==> src/rtl/phase_error_detector.sv <==
// Counter-based phase detector: counts clk cycles between synchronised ref/fb
// rising edges and reports a saturated signed error plus a lock indicator.
module phase_error_detector #(
  parameter int ERR_WIDTH  = 8,
  parameter int CNT_WIDTH  = 12,
  parameter int TIMEOUT    = 4095,
  parameter int LOCK_TOL   = 2,
  parameter int LOCK_COUNT = 16
) (
  input  logic                        clk,
  input  logic                        rstn,
  input  logic                        ref_in,
  input  logic                        fb_in,
  output logic signed [ERR_WIDTH-1:0] err_out,
  output logic                        err_valid,
  output logic                        lock
);

  localparam int LCNT_WIDTH = $clog2(LOCK_COUNT + 1);
  localparam logic [CNT_WIDTH-1:0]        MAXE_CNT    = CNT_WIDTH'((1 << (ERR_WIDTH - 1)) - 1);
  localparam logic signed [ERR_WIDTH-1:0] MAXE        = ERR_WIDTH'((1 << (ERR_WIDTH - 1)) - 1);
  localparam logic signed [ERR_WIDTH-1:0] TOL         = ERR_WIDTH'(LOCK_TOL);
  localparam logic [CNT_WIDTH-1:0]        TIMEOUT_CNT = CNT_WIDTH'(TIMEOUT);
  localparam logic [CNT_WIDTH-1:0]        CNT_ONE     = CNT_WIDTH'(1);
  localparam logic [LCNT_WIDTH-1:0]       LCNT_MAX    = LCNT_WIDTH'(LOCK_COUNT);
  localparam logic [LCNT_WIDTH-1:0]       LCNT_ONE    = LCNT_WIDTH'(1);

  typedef enum logic [1:0] {
    IDLE     = 2'd0,
    REF_LEAD = 2'd1,
    FB_LEAD  = 2'd2
  } state_t;

  logic [2:0]                  ref_sync_r;
  logic [2:0]                  fb_sync_r;
  logic [1:0]                  vld_r;
  logic                        ref_arm_r;
  logic                        fb_arm_r;
  logic                        ref_rise_s;
  logic                        fb_rise_s;
  state_t                      state_r;
  state_t                      state_s;
  logic [CNT_WIDTH-1:0]        cnt_r;
  logic [CNT_WIDTH-1:0]        cnt_s;
  logic                        emit_s;
  logic signed [ERR_WIDTH-1:0] val_s;
  logic [LCNT_WIDTH-1:0]       lcnt_r;
  logic [LCNT_WIDTH-1:0]       lcnt_s;

  function automatic logic signed [ERR_WIDTH-1:0] clamp_cnt(input logic [CNT_WIDTH-1:0] c);
    logic signed [ERR_WIDTH-1:0] r;
    if (c > MAXE_CNT) r = MAXE;
    else              r = $signed(c[ERR_WIDTH-1:0]);
    return r;
  endfunction

  function automatic logic in_tol(input logic signed [ERR_WIDTH-1:0] v);
    logic signed [ERR_WIDTH-1:0] mag;
    if (v[ERR_WIDTH-1]) mag = -v;
    else                mag = v;
    return (mag <= TOL);
  endfunction

  // Synchronisers plus history flop; an input must be seen low after reset
  // (arm flag) before its rising edge counts, so a level held across reset is ignored.
  always_ff @(posedge clk) begin
    if (!rstn) begin
      ref_sync_r <= 3'b000;
      fb_sync_r  <= 3'b000;
      vld_r      <= 2'b00;
      ref_arm_r  <= 1'b0;
      fb_arm_r   <= 1'b0;
    end else begin
      ref_sync_r <= {ref_sync_r[1:0], ref_in};
      fb_sync_r  <= {fb_sync_r[1:0], fb_in};
      vld_r      <= {vld_r[0], 1'b1};
      ref_arm_r  <= ref_arm_r | (vld_r[1] & ~ref_sync_r[1]);
      fb_arm_r   <= fb_arm_r | (vld_r[1] & ~fb_sync_r[1]);
    end
  end

  assign ref_rise_s = ref_sync_r[1] & ~ref_sync_r[2] & ref_arm_r;
  assign fb_rise_s  = fb_sync_r[1] & ~fb_sync_r[2] & fb_arm_r;

  // Window FSM next-state, counter and emit decode
  always_comb begin
    state_s = state_r;
    cnt_s   = cnt_r;
    emit_s  = 1'b0;
    val_s   = {ERR_WIDTH{1'b0}};
    case (state_r)
      IDLE: begin
        if (ref_rise_s && fb_rise_s) begin
          emit_s = 1'b1;
          val_s  = {ERR_WIDTH{1'b0}};
        end else if (ref_rise_s) begin
          state_s = REF_LEAD;
          cnt_s   = CNT_ONE;
        end else if (fb_rise_s) begin
          state_s = FB_LEAD;
          cnt_s   = CNT_ONE;
        end else begin
          state_s = IDLE;
        end
      end
      REF_LEAD: begin
        if (fb_rise_s && !ref_rise_s) begin
          emit_s  = 1'b1;
          val_s   = clamp_cnt(cnt_r);
          state_s = IDLE;
        end else if (fb_rise_s && ref_rise_s) begin
          emit_s = 1'b1;
          val_s  = clamp_cnt(cnt_r);
          cnt_s  = CNT_ONE;
        end else if (ref_rise_s) begin
          emit_s = 1'b1;
          val_s  = MAXE;
          cnt_s  = CNT_ONE;
        end else if (cnt_r == TIMEOUT_CNT) begin
          emit_s  = 1'b1;
          val_s   = MAXE;
          state_s = IDLE;
        end else begin
          cnt_s = cnt_r + CNT_ONE;
        end
      end
      FB_LEAD: begin
        if (ref_rise_s && !fb_rise_s) begin
          emit_s  = 1'b1;
          val_s   = -clamp_cnt(cnt_r);
          state_s = IDLE;
        end else if (ref_rise_s && fb_rise_s) begin
          emit_s = 1'b1;
          val_s  = -clamp_cnt(cnt_r);
          cnt_s  = CNT_ONE;
        end else if (fb_rise_s) begin
          emit_s = 1'b1;
          val_s  = -MAXE;
          cnt_s  = CNT_ONE;
        end else if (cnt_r == TIMEOUT_CNT) begin
          emit_s  = 1'b1;
          val_s   = -MAXE;
          state_s = IDLE;
        end else begin
          cnt_s = cnt_r + CNT_ONE;
        end
      end
      default: begin
        state_s = IDLE;
        cnt_s   = {CNT_WIDTH{1'b0}};
      end
    endcase
  end

  // Consecutive in-tolerance window counter, saturating at LOCK_COUNT
  always_comb begin
    lcnt_s = lcnt_r;
    if (emit_s) begin
      if (!in_tol(val_s))         lcnt_s = {LCNT_WIDTH{1'b0}};
      else if (lcnt_r == LCNT_MAX) lcnt_s = LCNT_MAX;
      else                         lcnt_s = lcnt_r + LCNT_ONE;
    end else begin
      lcnt_s = lcnt_r;
    end
  end

  // State, counters and registered outputs
  always_ff @(posedge clk) begin
    if (!rstn) begin
      state_r   <= IDLE;
      cnt_r     <= {CNT_WIDTH{1'b0}};
      lcnt_r    <= {LCNT_WIDTH{1'b0}};
      err_out   <= {ERR_WIDTH{1'b0}};
      err_valid <= 1'b0;
      lock      <= 1'b0;
    end else begin
      state_r   <= state_s;
      cnt_r     <= cnt_s;
      lcnt_r    <= lcnt_s;
      err_valid <= emit_s;
      if (emit_s) err_out <= val_s;
      else        err_out <= err_out;
      lock      <= (lcnt_r == LCNT_MAX);
    end
  end

endmodule

==> config.mk <==
export PLATFORM = ihp-sg13g2
export DESIGN_NAME = phase_error_detector
export DESIGN_NICKNAME = d
export VERILOG_FILES = /design/src/rtl/phase_error_detector.sv
export SDC_FILE = /design/constraint.sdc
export NUM_CORES = 1
export LEC_CHECK = 0
export CAP_MARGIN = 15
export CORE_ASPECT_RATIO = 0.8
export CORE_MARGIN = 24
export CORE_UTILIZATION = 55
export CTS_BUF_LIST = sg13g2_buf_8
export DETAILED_ROUTE_END_ITERATION = 7
export DONT_BUFFER_PORTS = 1
export PLACE_DENSITY = 0.85
export SYNTH_ARGS = -nofsm -noshare
export SYNTH_HDL_FRONTEND = slang
export SYNTH_SLANG_ARGS = --single-unit
==> constraint.sdc <==
create_clock -name clk -period 1.65 [get_ports clk]
set_input_delay 0.0825 -clock clk [delete_from_list [all_inputs] [get_ports clk]]
set_output_delay 0.0825 -clock clk [all_outputs]
set_load 0.01 [all_outputs]
* Word-level counts from Yosys, hierarchy flattened
Cells that the tools add are included.
** Cells by class
- Add/sub/neg operators :: 5
- Multipliers :: 0
- Divide/modulo/power cells :: 0
- Order comparisons :: 2
- Eq/ne operators :: 12
- Shift operators :: 0
- Mux-type cells :: 51
- Bitwise gates (word level) :: 12
- Reductions and logical operators :: 8
** Operator list (count)
- $mux W12 :: 10
- $mux W8 :: 14
- $pmux W12 S3 :: 1
- $neg A8 Y8 :: 3
- $mux W2 :: 10
- $pmux W8 S2 :: 1
- $ne A3 B3 Y1 const B :: 5
- $mux W7 :: 2
- $add A12 B1 Y12 const B :: 1
- $eq A12 B12 Y1 const B :: 1
- $gt A12 B7 Y1 const B :: 1
- $mux W5 :: 2
- $mux W1 :: 9
- $le A8 B3 Y1 const B :: 1
- $and A1 B1 Y1 :: 6
- $ne A2 B2 Y1 const B :: 3
- $pmux W2 S3 :: 1
- $add A5 B1 Y5 const B :: 1
- $eq A5 B5 Y1 const B :: 1
- $reduce_and A5 Y1 :: 1
- $not A1 Y1 :: 4
- $reduce_and A4 Y1 :: 1
- $logic_and A1 B1 Y1 :: 3
- $pmux W1 S3 :: 1
- 5 further kinds :: 7
** Word-level totals
- Flip-flop bits (word level) :: 39
- Latch bits :: 0
- Bits in writable memories :: 0
- ROM bits :: 0
- Input bits :: 4
- Output and inout port bits :: 10
- Word-level logic and storage cells :: 102
- Memories :: 0

* Longest topological paths before layout
Gate-level depths: netlist of the first run.
- Word-level depth :: 16
- Gate-level depth with buffers :: 9

* Worst setup path after synthesis of the first run
Ideal clock, no wire load.
- Path type :: register -> register
- Start :: register cnt_r[5]
- End :: register lcnt_r[4]
- Library setup time :: 0.121 ns
- Arrival time :: 1.360 ns
- Data required time :: 1.529 ns
- Path slack :: 0.169 ns
- Cell stages (with the launch flop) :: 9
- Buffers on the path :: 2
- Period minus slack after synthesis :: 1.481 ns
- Path through :: dfrbpq_1 > buf_8 > nand4_1 > or4_1 > buf_4 > a221oi_1 > nand4_1 > xor2_1 > nor2_2
** On the way
- Cells in the longest elaborated chain, start to end :: 14
** RTL lines
- from (decl) :: RTL line 43 : logic [CNT_WIDTH-1:0] cnt_r;
- from (signal assigned) :: RTL line 171 : cnt_r <= {CNT_WIDTH{1'b0}};
- from (signal assigned) :: RTL line 178 : cnt_r <= cnt_s;
- $gt A12 B7 Y1 :: RTL line 52 : if (c > MAXE_CNT) r = MAXE;
- $mux W8 :: RTL line 52
- $mux W8 :: RTL line 132 : end else if (ref_rise_s && fb_rise_s) begin
- $mux W8 :: RTL line 128 : if (ref_rise_s && !fb_rise_s) begin
- $mux W8 :: RTL line 91 : case (state_r)
- $neg A8 Y8 :: RTL line 134 : val_s = -clamp_cnt(cnt_r);
- $mux W8 :: RTL line 132
- $mux W8 :: RTL line 128
- $pmux W8 S2 :: RTL line 91
- $neg A8 Y8 :: RTL line 59 : if (v[ERR_WIDTH-1]) mag = -v;
- $mux W8 :: RTL line 59
- $mux W8 :: RTL line 158 : if (emit_s) begin
- $le A8 B3 Y1 :: RTL line 61 : return (mag <= TOL);
- $mux W5 :: RTL line 159 : if (!in_tol(val_s)) lcnt_s = {LCNT_WIDTH{1'b0}};
- to (signal assigned) :: RTL line 172 : lcnt_r <= {LCNT_WIDTH{1'b0}};
- to (signal assigned) :: RTL line 179 : lcnt_r <= lcnt_s;
- to (decl) :: RTL line 47 : logic [LCNT_WIDTH-1:0] lcnt_r;
Several ways; a longest one is shown, not always the timed one. The select of a mux whose other input is x is not followed.
A chain may end at the register's enable or synchronous reset.

* Worst setup path after layout of the first run
- Start :: register cnt_r[4]
- End :: register lcnt_r[4]
The elaborated chain is that of the path after synthesis.

==> flow_summary_export.csv, run 1 <==
group,metric,value,unit
cells_and_area,drive_above_1_share,4.66,%
power,report.power.total,2.02,mW
worst_setup_path,critical_path.startpoint,"cnt_r[4]",
floorplanning,coreArea,7370,um^2
logic_synthesis,netlist_area,4200,um^2
timing,fin_crit,1550,ps
timing,fin_crit_sh,94.1,%
cells_and_area,areaGrowthSynthToFinish,14.9,%
timing,worst_slew_pin_slew,356,ps
routing,first_pass_iters,4,
timing,final-hold-violation-count,0,
cts,numCtsBuffers,9,
routing,viasPerCell,6.05,
place,post-place-cells,325,
power,p_leak,179,nW
power,powerDensity,419,nW/um^2
place,post-dp-hpwl,5480,um
floorplanning,rows,20,
place,globalplace.congestion,0.488,
routing,drt_drc_violations_left,0,
routing,wirelength_metal2,3560,um
hold_path,min_path_type,"in -> reg",
cells_and_area,fin_area,4820,um^2
routing,ant_nets,0,
cts,clk_latency,170,ps
global_routing,antenna_found_initial,0,
status,status,"finished, final reports clean",
cts,clockBufferDepth,2,
logic_synthesis,ys_ff_latch,39,
routing,wire_per_inst,21.0,um
worst_setup_path,endpoint_kind,"register",
logic_synthesis,synthDistinctLibCells,32,
floorplanning,start_util,57.0,%
floorplanning,die_h,126,um
worst_setup_path,arrival,1590,ps
place,io_buffers,0,
global_routing,grt_max_degree,19,
cells_and_area,final_nets,348,
cts,path_clk_slew,30,ps
global_routing,grt_pass1_vias,2056,
global_routing,grt_pass1_wl,11900,um
global_routing,grtUsageTotal,5.56,%
place,pre_cts_ws,109,ps
timing,finalSetupViolCount,0,
routing,wl,7200,um
timing,finalSetupTns,0,ps
routing,vias,2075,
worst_setup_path,critPathKind,"reg -> reg",
floorplanning,die_x,146,um
cts,cts-root-buf,"buf_8",
power,peakVddDrop,4170,uV
logic_synthesis,yosysSeqAreaShare,45.5,%
routing,wl_metal3,3230,um
cts,cts_max_level,3,
logic_synthesis,syn-mean-instance-area,14.9,um^2
floorplanning,io_pins,14,
worst_setup_path,required,1690,ps
job,maxCapViolCount,0,
routing,wl_metal4,393,um
cells_and_area,layout_common_cells,"39 x dfrbpq_1, 39 x tiehi, 34 x nor2_1",
logic_synthesis,yosys_warnings,1,
timing,relSlewSlack,85.8,%
cts,cts.sinks,39,
cells_and_area,n_antenna_cell,0,
cells_and_area,fin_cells,343,
floorplanning,dieArea,18400,um^2
floorplanning,taps,0,
worst_setup_path,critical_path.max_fanout,8,
timing,setup_slack,97.7,ps
cts,cts_tree,"done",
timing,slew_violations,0,
timing,drv_fanout,0,
worst_setup_path,cp-start-kind,"register",
hold_path,hp-start,"rstn",
routing,dr.max_layer_used,"Metal5",
timing,skew,3.56,ps
routing,first_iter_violations,105,
worst_setup_path,r2r_start,"cnt_r[4]",
place,dpl-instance-area,4470,um^2
logic_synthesis,synthCells,282,
timing,max_freq,644,MHz
global_routing,grt_overflow,0,
Yosys cell counts, drive strengths merged:
master	instances	area share, %
a21o	6	1.8
a21oi	26	5.6
nor4	8	2.3
and3	3	0.91
nand4	4	1.0
and4	1	0.35
nor2b	6	1.3
nand2b	4	0.86
or4	6	2.1
nor3	7	1.5
tiehi	1	0.17
nor2	35	6.1
o21ai	25	5.4
xor2	5	1.7
or3	2	0.60
dfrbpq	39	45
nand3	6	1.3
xnor2	1	0.35
a221oi	8	2.8
mux2	2	0.91
buf	20	4.4
nand3b	4	1.2
and2	13	2.8
inv	14	1.8
nand2	23	4.0
or2	5	1.1
a22oi	8	2.1
path summary, 6_finish.rpt:
path	to	slack, ps	depth (start not counted)
worst max-delay path	lcnt_r[4]	100	7
worst max register to register	lcnt_r[4]	100	7
worst min-delay path	cnt_r[0]	10	2
worst min register to register	fb_sync_r[1]	260	1
worst max-delay path: stages (launching register included):
cell	delay (ps)
dfrbpq_1	250
nand4_1	210
or4_1	290
a221oi_1	160
buf_1	150
nand4_1	150
xor2_1	140
nor2_2	70
sequential cells by signal (all words and copies together), names as in the netlist, 2 cells and up:
name,count
ref_sync_r,3
lcnt_r,5
fb_sync_r,3
err_out,8
state_r,2
vld_r,2
cnt_r,12
what timing repair did:
action | 4_1_cts | 5_1_grt
hold buffers | 4 | 1
endpoints found under the hold margin | 3 | 4
endpoints found under the setup margin | 0 | 6
setup buffers | 0 | 3
gates resized for setup | 0 | 2
report_power, final:
part           internal, mW  switching (mW)  total [mW]
Sequential             1.30         0.00671        1.30
Combinational        0.0291          0.0481      0.0772
Clock                 0.401           0.238       0.639
metal layers:
layer | vias up | GRT usage (%)
Metal1 | 1099 | -
Metal2 | 907 | 14.1
Metal5 | - | 0
Metal3 | 67 | 8.78
Metal4 | 2 | 0
cell families after synthesis:
logic type	after synthesis	share of synthesized area, %
buffers and inverters	34	6.22
other	1	0.173
DFF	39	45.5
and+or+nand+nor	127	27.5
xor gates and xnor gates	6	2.07
AOI/OAI and AO/OA	73	17.7
muxes	2	0.907
cell type report:
| type | instances | area [um^2] |
|---|---|---|
| fillers | 387 | 2540 |
| multi-input cells | 208 | 2040 |
| flip-flops and latches | 39 | 1910 |
| repair buffers | 33 | 294 |
| tie cells | 39 | 283 |
| clock buffers | 9 | 212 |
| inverters | 14 | 76.2 |
| clock inverters | 1 | 5.44 |
metrics by stage:
step / util, % / hold WS [ps]
after floorplan: - / 115
after global placement: 60.7 / 121
after detailed placement: 60.7 / 120
after CTS: 64.6 / 0.419
after global routing: 65.5 / 0.376
final: 65.5 / 13.7
Power figures use the tool's default switching activity.
==> inputs of run 2 (changes only) <==
--- a/config.mk
+++ b/config.mk
@@ -5,6 +5,7 @@
 export SDC_FILE = /design/constraint.sdc
 export NUM_CORES = 1
 export LEC_CHECK = 0
+export ABC_AREA = 1
 export CAP_MARGIN = 15
 export CORE_ASPECT_RATIO = 0.8
 export CORE_MARGIN = 24
@@ -12,6 +13,7 @@
 export CTS_BUF_LIST = sg13g2_buf_8
 export DETAILED_ROUTE_END_ITERATION = 7
 export DONT_BUFFER_PORTS = 1
+export HOLD_SLACK_MARGIN = 0.03
 export PLACE_DENSITY = 0.85
 export SYNTH_ARGS = -nofsm -noshare
 export SYNTH_HDL_FRONTEND = slang
==> constraint.sdc (replaced) <==
create_clock -name clk -period 1.9 [get_ports clk]
set_input_delay 0.095 -clock clk [delete_from_list [all_inputs] [get_ports clk]]
set_output_delay 0.095 -clock clk [all_outputs]
set_load 0.01 [all_outputs]
==> run 2 against run 1 <==
Area after synthesis decreased by 4.5%. Critical path depth increased by 6. Count of clock-buffer cells in the layout unchanged. Hold slack improved by 52 ps. Fmax decreased by 11%. Critical endpoint is now lcnt_r[1]. Sequential cell count unchanged. Via count decreased by 8.0%. First-iteration DRC count increased by 14%. Die area decreased by 2.9%. Routed wire length decreased by 7.5%. Register-to-register slack improved by 50 ps.
==> flow_summary_export.csv, run 2 <==
group,metric,value,unit
status,status,"finished, final reports clean",
power,peakVddDrop,4350,uV
power,report.power.total,1.74,mW
timing,max_freq,571,MHz
global_routing,antenna_found_initial,0,
worst_setup_path,critPathKind,"reg -> reg",
worst_setup_path,rrSetupSlack,150,ps
timing,skew,4.85,ps
logic_synthesis,synth.most_common_cell,"nand2_1",
routing,ant_nets,0,
global_routing,grt_pass1_vias,1924,
routing,viasPerCell,5.41,
cts,path_clk_slew,30,ps
timing,worst_slew_pin_slew,229,ps
worst_setup_path,crit_top_cell,"nand3_1",
power,sw_frac_of_total,14.6,%
place,post-dp-hpwl,5130,um
floorplanning,taps,0,
routing,vias,1909,
global_routing,grt_overflow,0,
cells_and_area,areaGrowthSynthToFinish,15.5,%
cts,cts-root-buf,"buf_8",
logic_synthesis,synthDistinctLibCells,27,
cells_and_area,final_util,67.8,%
logic_synthesis,yosysSeqAreaShare,47.6,%
power,power.net_switching,0.255,mW
logic_synthesis,yosys-top-cells-count,"50 x nand2_1, 46 x inv_1, 39 x dfrbpq_1, 31 x a21oi_1, 30 x nor2_1",
cts,cts_max_level,3,
logic_synthesis,synth_area_leaders,"dfrbpq_1 48%, nand2_1 9.0%, a21oi_1 7.0%",
cells_and_area,largest_reg_flops,12,
routing,wire_per_inst,18.8,um
worst_setup_path,r2r_start,"cnt_r[2]",
floorplanning,die_x,143,um
power,clockPowerShare,32.0,%
logic_synthesis,synthCells,290,
worst_setup_path,rr_worst_depth,13,
hold_path,holdPathStages,2,
cells_and_area,drive_above_1_share,7.93,%
worst_setup_path,regToRegEndpoint,"lcnt_r[1]",
worst_setup_path,cp-start-kind,"register",
timing,slew_violations,0,
cells_and_area,top_regs,"cnt_r (12), err_out (8), lcnt_r (5)",
worst_setup_path,path_cells,"inv_1 -> nor3_2 -> nand4_1 -> nor3_2 -> nand3_1 -> buf_1 -> a21oi_2 -> buf_1 -> o21ai_1 -> nand3_1 -> nor2_1 -> nand3_1 -> nor2b_1",
logic_synthesis,ys_ff_latch,39,
floorplanning,die_h,124,um
logic_synthesis,ys.flop_type,"dfrbpq_1",
floorplanning,start_util,58.7,%
timing,finalSetupViolCount,0,
cells_and_area,layout_commonest_cell,"nand2_1",
logic_synthesis,syn-mean-instance-area,13.8,um^2
cells_and_area,final_nets,358,
hold_path,hp-start,"rstn",
global_routing,grtUsageTotal,5.56,%
routing,drt_drc_violations_left,0,
timing,fin_crit_sh,92.1,%
logic_synthesis,netlist_area,4010,um^2
worst_setup_path,critical_path.max_fanout,7,
logic_synthesis,yosys_warnings,1,
floorplanning,io_pins,14,
cts,cts.sinks,39,
global_routing,grt_pass1_wl,11100,um
worst_setup_path,critPathBufInv,3,
power,comb_power_share,3.2,%
logic_synthesis,yosysTopAreaCellShare,47.6,%
power,pwr-share-seq,64.8,%
worst_setup_path,cp_slowest_cell,"dfrbpq_1",
timing,relSlewSlack,90.9,%
timing,final-hold-violation-count,0,
logic_synthesis,synth_top_area_cell,"dfrbpq_1",
cells_and_area,largest_register,"cnt_r",
job,maxCapViolCount,0,
power,p_int,1.49,mW
floorplanning,rows,19,
power,p_leak,157,nW
floorplanning,coreArea,6830,um^2
cts,clockBufferDepth,2,
floorplanning,dieArea,17800,um^2
worst_setup_path,critPathTopFamily,"simple AND/OR/NAND/NOR gates",
timing,fin_crit,1750,ps
worst_setup_path,required,1950,ps
routing,wl,6650,um
cts,ctsResizeCount,0,
place,globalplace.congestion,0.465,
cts,cts_tree,"done",
worst_setup_path,endpoint_kind,"register",
global_routing,grt_max_degree,9,
routing,first_pass_iters,4,
cells_and_area,n_antenna_cell,0,
worst_setup_path,max_stage_delay,250,ps
cells_and_area,layout_common_cells,"50 x nand2_1, 47 x inv_1, 39 x dfrbpq_1, 39 x tiehi, 31 x a21oi_1",
place,io_buffers,0,
hold_path,hold_end,"lcnt_r[2]",
power,powerDensity,377,nW/um^2
hold_path,min_path_type,"in -> reg",
timing,drv_fanout,0,
timing,hold_ws,65.7,ps
worst_setup_path,arrival,1810,ps
cts,numCtsBuffers,9,
cts,clk_latency,170,ps
routing,first_iter_violations,120,
run 2: changes by cell type after synthesis, sizes merged, moves of 5 or more:
cell	change
a21oi	+8
inv	+33
or4	-6
a221oi	-5
buf	-13
o21ai	-5
nand2	+36
or2	-5
nor4	-7
nand3	+15
and2	-13
a21o	-5
a22oi	-7
run 2: logic make-up after synthesis:
group,Yosys count,synth area share (%)
other,1,0.181
buffers and inverters,54,7.96
flip-flops,39,47.6
AO/OA/AOI/OAI,59,14.3
XOR/XNOR,7,2.53
AND/OR/NAND/NOR,130,27.4
run 2: layout make-up:
cell class              instances  area (um^2)
clock buffers                   9          212
clock inverters                 1         5.44
fillers                       340         2200
inverters                      47          258
multi-input cells             196         1770
flip-flops and latches         39         1910
tie cells                      39          283
repair buffers                 22          189
run 2: layer usage:
layer	track usage, %	vias to the layer above	wire length (um)
Metal1	-	1049	-
Metal2	13.7	830	3550
Metal3	8.97	27	2940
Metal4	0	3	128
Metal5	0	-	32
run 2: how the worst max path moves through the flow:
stage / startpoint / to / cells past startpoint
finish: cnt_r[2] / lcnt_r[1] / 13
global route: cnt_r[3] / lcnt_r[1] / 13
CTS: cnt_r[2] / lcnt_r[4] / 14
detailed placement: cnt_r[2] / lcnt_r[4] / 14
global placement: cnt_r[2] / lcnt_r[3] / 14
floorplan: cnt_r[2] / lcnt_r[2] / 15
run 2: power groups by stage:
stage | sequential, mW | combinational (mW) | clock [mW]
after floorplan | 1.14 | 0.0394 | 0
after global placement | 1.14 | 0.0468 | 0
after detailed placement | 1.14 | 0.0480 | 0
after CTS | 1.13 | 0.0534 | 0.572
after global routing | 1.13 | 0.0640 | 0.603
final | 1.13 | 0.0559 | 0.559
run 2: stage by stage:
stage	cell area [um^2]	worst slack (ps)	TNS, ps	instances
final	4630	149	0	353
after global routing	4630	-5.45	-5.45	353
after CTS	4600	75.5	0	349
after detailed placement	4330	104	0	336
after global placement	4330	223	0	336
after floorplan	4290	289	0	328
run 2: what timing repair did:
item,CTS,global route
hold buffers,3,0
endpoints found under the setup margin,0,4
hold endpoints to repair,8,0
setup buffers,0,4
==> inputs of run 3 (changes only) <==
--- a/config.mk
+++ b/config.mk
@@ -5,7 +5,6 @@
 export SDC_FILE = /design/constraint.sdc
 export NUM_CORES = 1
 export LEC_CHECK = 0
-export ABC_AREA = 1
 export CAP_MARGIN = 15
 export CORE_ASPECT_RATIO = 0.8
 export CORE_MARGIN = 24
==> constraint.sdc (replaced) <==
create_clock -name clk -period 2 [get_ports clk]
set_input_delay 0.1 -clock clk [delete_from_list [all_inputs] [get_ports clk]]
set_output_delay 0.1 -clock clk [all_outputs]
set_load 0.01 [all_outputs]
==> run 3 against run 2 <==
Sequential cell count is the same. Combinational power grew 13%. Hold slack is essentially flat. Clock power shrank 6.3%. Routed wire length grew 8.3%. Sequential power shrank 5%. Critical path depth shrank 7. Total power shrank 4.8%. Sequential share of layout area shrank 0.57 points. Fmax shrank 4.1%.
==> flow_summary_export.csv, run 3 (synthesis gave the netlist of run 1 again) <==
group,metric,value,unit
status,status,"finished, final reports clean",
timing,skew,3.53,ps
global_routing,grt_max_degree,12,
worst_setup_path,arrival,1870,ps
cts,hold_buffers,3,
timing,fin_crit,1820,ps
place,post-place-cells,319,
worst_setup_path,regToRegEndpoint,"lcnt_r[4]",
timing,fin_crit_sh,91.2,%
timing,slew_violations,0,
cells_and_area,final_nets,337,
cells_and_area,areaGrowthSynthToFinish,11.8,%
worst_setup_path,endpoint_kind,"register",
floorplanning,rows,20,
routing,drt_drc_violations_left,0,
global_routing,grtUsageTotal,5.66,%
cts,cts_setup_buffers,0,
worst_setup_path,critPathKind,"reg -> reg",
worst_setup_path,r2r_start,"cnt_r[4]",
cts,ctsResizeCount,0,
power,powerDensity,354,nW/um^2
routing,viasPerCell,6.34,
place,pre_cts_ws,211,ps
timing,relSlewSlack,80.5,%
cells_and_area,fin_cells,332,
place,globalplace.congestion,0.480,
hold_path,min_path_type,"in -> reg",
timing,final-hold-violation-count,0,
global_routing,grt_pass1_wl,12100,um
floorplanning,start_util,57.0,%
cts,cts.sinks,39,
floorplanning,coreArea,7370,um^2
routing,first_pass_iters,4,
routing,vias,2106,
cells_and_area,largest_reg_flops,12,
floorplanning,die_x,146,um
cts,clk_latency,170,ps
worst_setup_path,cp-start-kind,"register",
global_routing,grt_overflow,0,
worst_setup_path,critical_path.max_fanout,8,
floorplanning,taps,0,
power,peakVddDrop,3960,uV
timing,setup_slack,175,ps
timing,worst_slew_pin_slew,490,ps
timing,max_freq,548,MHz
cts,path_clk_slew,30,ps
cells_and_area,n_antenna_cell,0,
power,p_leak,186,nW
timing,finalSetupTns,0,ps
routing,wire_per_inst,21.7,um
routing,first_iter_violations,142,
hold_path,holdPathStages,2,
cells_and_area,final_util,63.7,%
routing,ant_nets,0,
floorplanning,dieArea,18400,um^2
cts,cts_tree,"done",
cells_and_area,top_regs,"cnt_r (12), err_out (8), lcnt_r (5)",
floorplanning,io_pins,14,
cells_and_area,fillers,382,
worst_setup_path,rr_worst_depth,6,
cells_and_area,largest_register,"cnt_r",
place,io_buffers,0,
timing,rsz0062_at_grt,"no",
cts,numCtsBuffers,9,
routing,wl_metal4,322,um
floorplanning,die_h,126,um
worst_setup_path,rrSetupSlack,180,ps
global_routing,antenna_found_initial,0,
cts,cts_max_level,3,
routing,wirelength_metal2,3530,um
cts,cts-root-buf,"buf_8",
timing,drv_fanout,0,
global_routing,grt_pass1_vias,2020,
cells_and_area,drive_above_1_share,3.61,%
timing,finalSetupViolCount,0,
place,post-dp-hpwl,5420,um
cts,clockBufferDepth,2,
worst_setup_path,required,2040,ps
routing,dr.max_layer_used,"Metal5",
hold_path,hold_end,"cnt_r[10]",
routing,wl,7210,um
routing,wl_metal3,3340,um
hold_path,hp-start,"rstn",
cells_and_area,layout_common_cells,"39 x dfrbpq_1, 39 x tiehi, 34 x nor2_1",
power,report.power.total,1.66,mW
job,maxCapViolCount,0,
==> run 3: cell types whose count changed in the layout (fill, tap and decap cells not counted), sizes merged, moves of 8 or more <==
cell and change:
a21oi -8, and2 +13, inv -33, nand2 -36
nand3 -15
==> run 3: critical path: stages (launching register included) <==
cell and delay, ps:
dfrbpq_1 250, nand4_1 270, or4_1 380, a221oi_1 390, nand4_1 210, xor2_1 140, nor2_2 60
==> run 3: final cells by class <==
type	count	area (um^2)	area share [%]
tie	39	283	6.03
sequential	39	1910	40.7
clock buffer	9	212	4.52
timing repair buffer	22	187	3.98
multi-input combinational	208	2020	43.0
clock inverter	1	5.44	0.116
inverter	14	76.2	1.62
==> run 3: where the power goes <==
part,total [mW],switching [mW],internal [mW]
registers,1.07,0.00408,1.07
clock network,0.524,0.193,0.331
logic,0.0632,0.0420,0.0212
total,1.66,0.239,1.42
==> run 3: worst max path at each step <==
stage	depth (start not counted)	slack, ps	end	from
after floorplan	8	520	lcnt_r[4]	cnt_r[5]
after global placement	6	390	lcnt_r[4]	cnt_r[4]
after detailed placement	6	210	lcnt_r[4]	cnt_r[4]
after CTS	6	200	lcnt_r[4]	cnt_r[4]
after global routing	6	90	lcnt_r[4]	cnt_r[4]
final	6	180	lcnt_r[4]	cnt_r[4]
==> run 3: routing by layer <==
metal / track usage, % / vias to the layer above
Metal1: - / 1079
Metal2: 13.8 / 951
Metal3: 9.41 / 73
Metal4: 0 / 3
Metal5: 0 / -
==> run 3: stage by stage <==
stage | instance area (um^2) | hold WS [ps]
5_1_grt | 4700 | 63.9
4_1_cts | 4700 | 61.5
3_5_place_dp | 4430 | 140
3_3_place_gp | 4430 | 139
2_1_floorplan | 4480 | 132
6_report | 4700 | 66.0
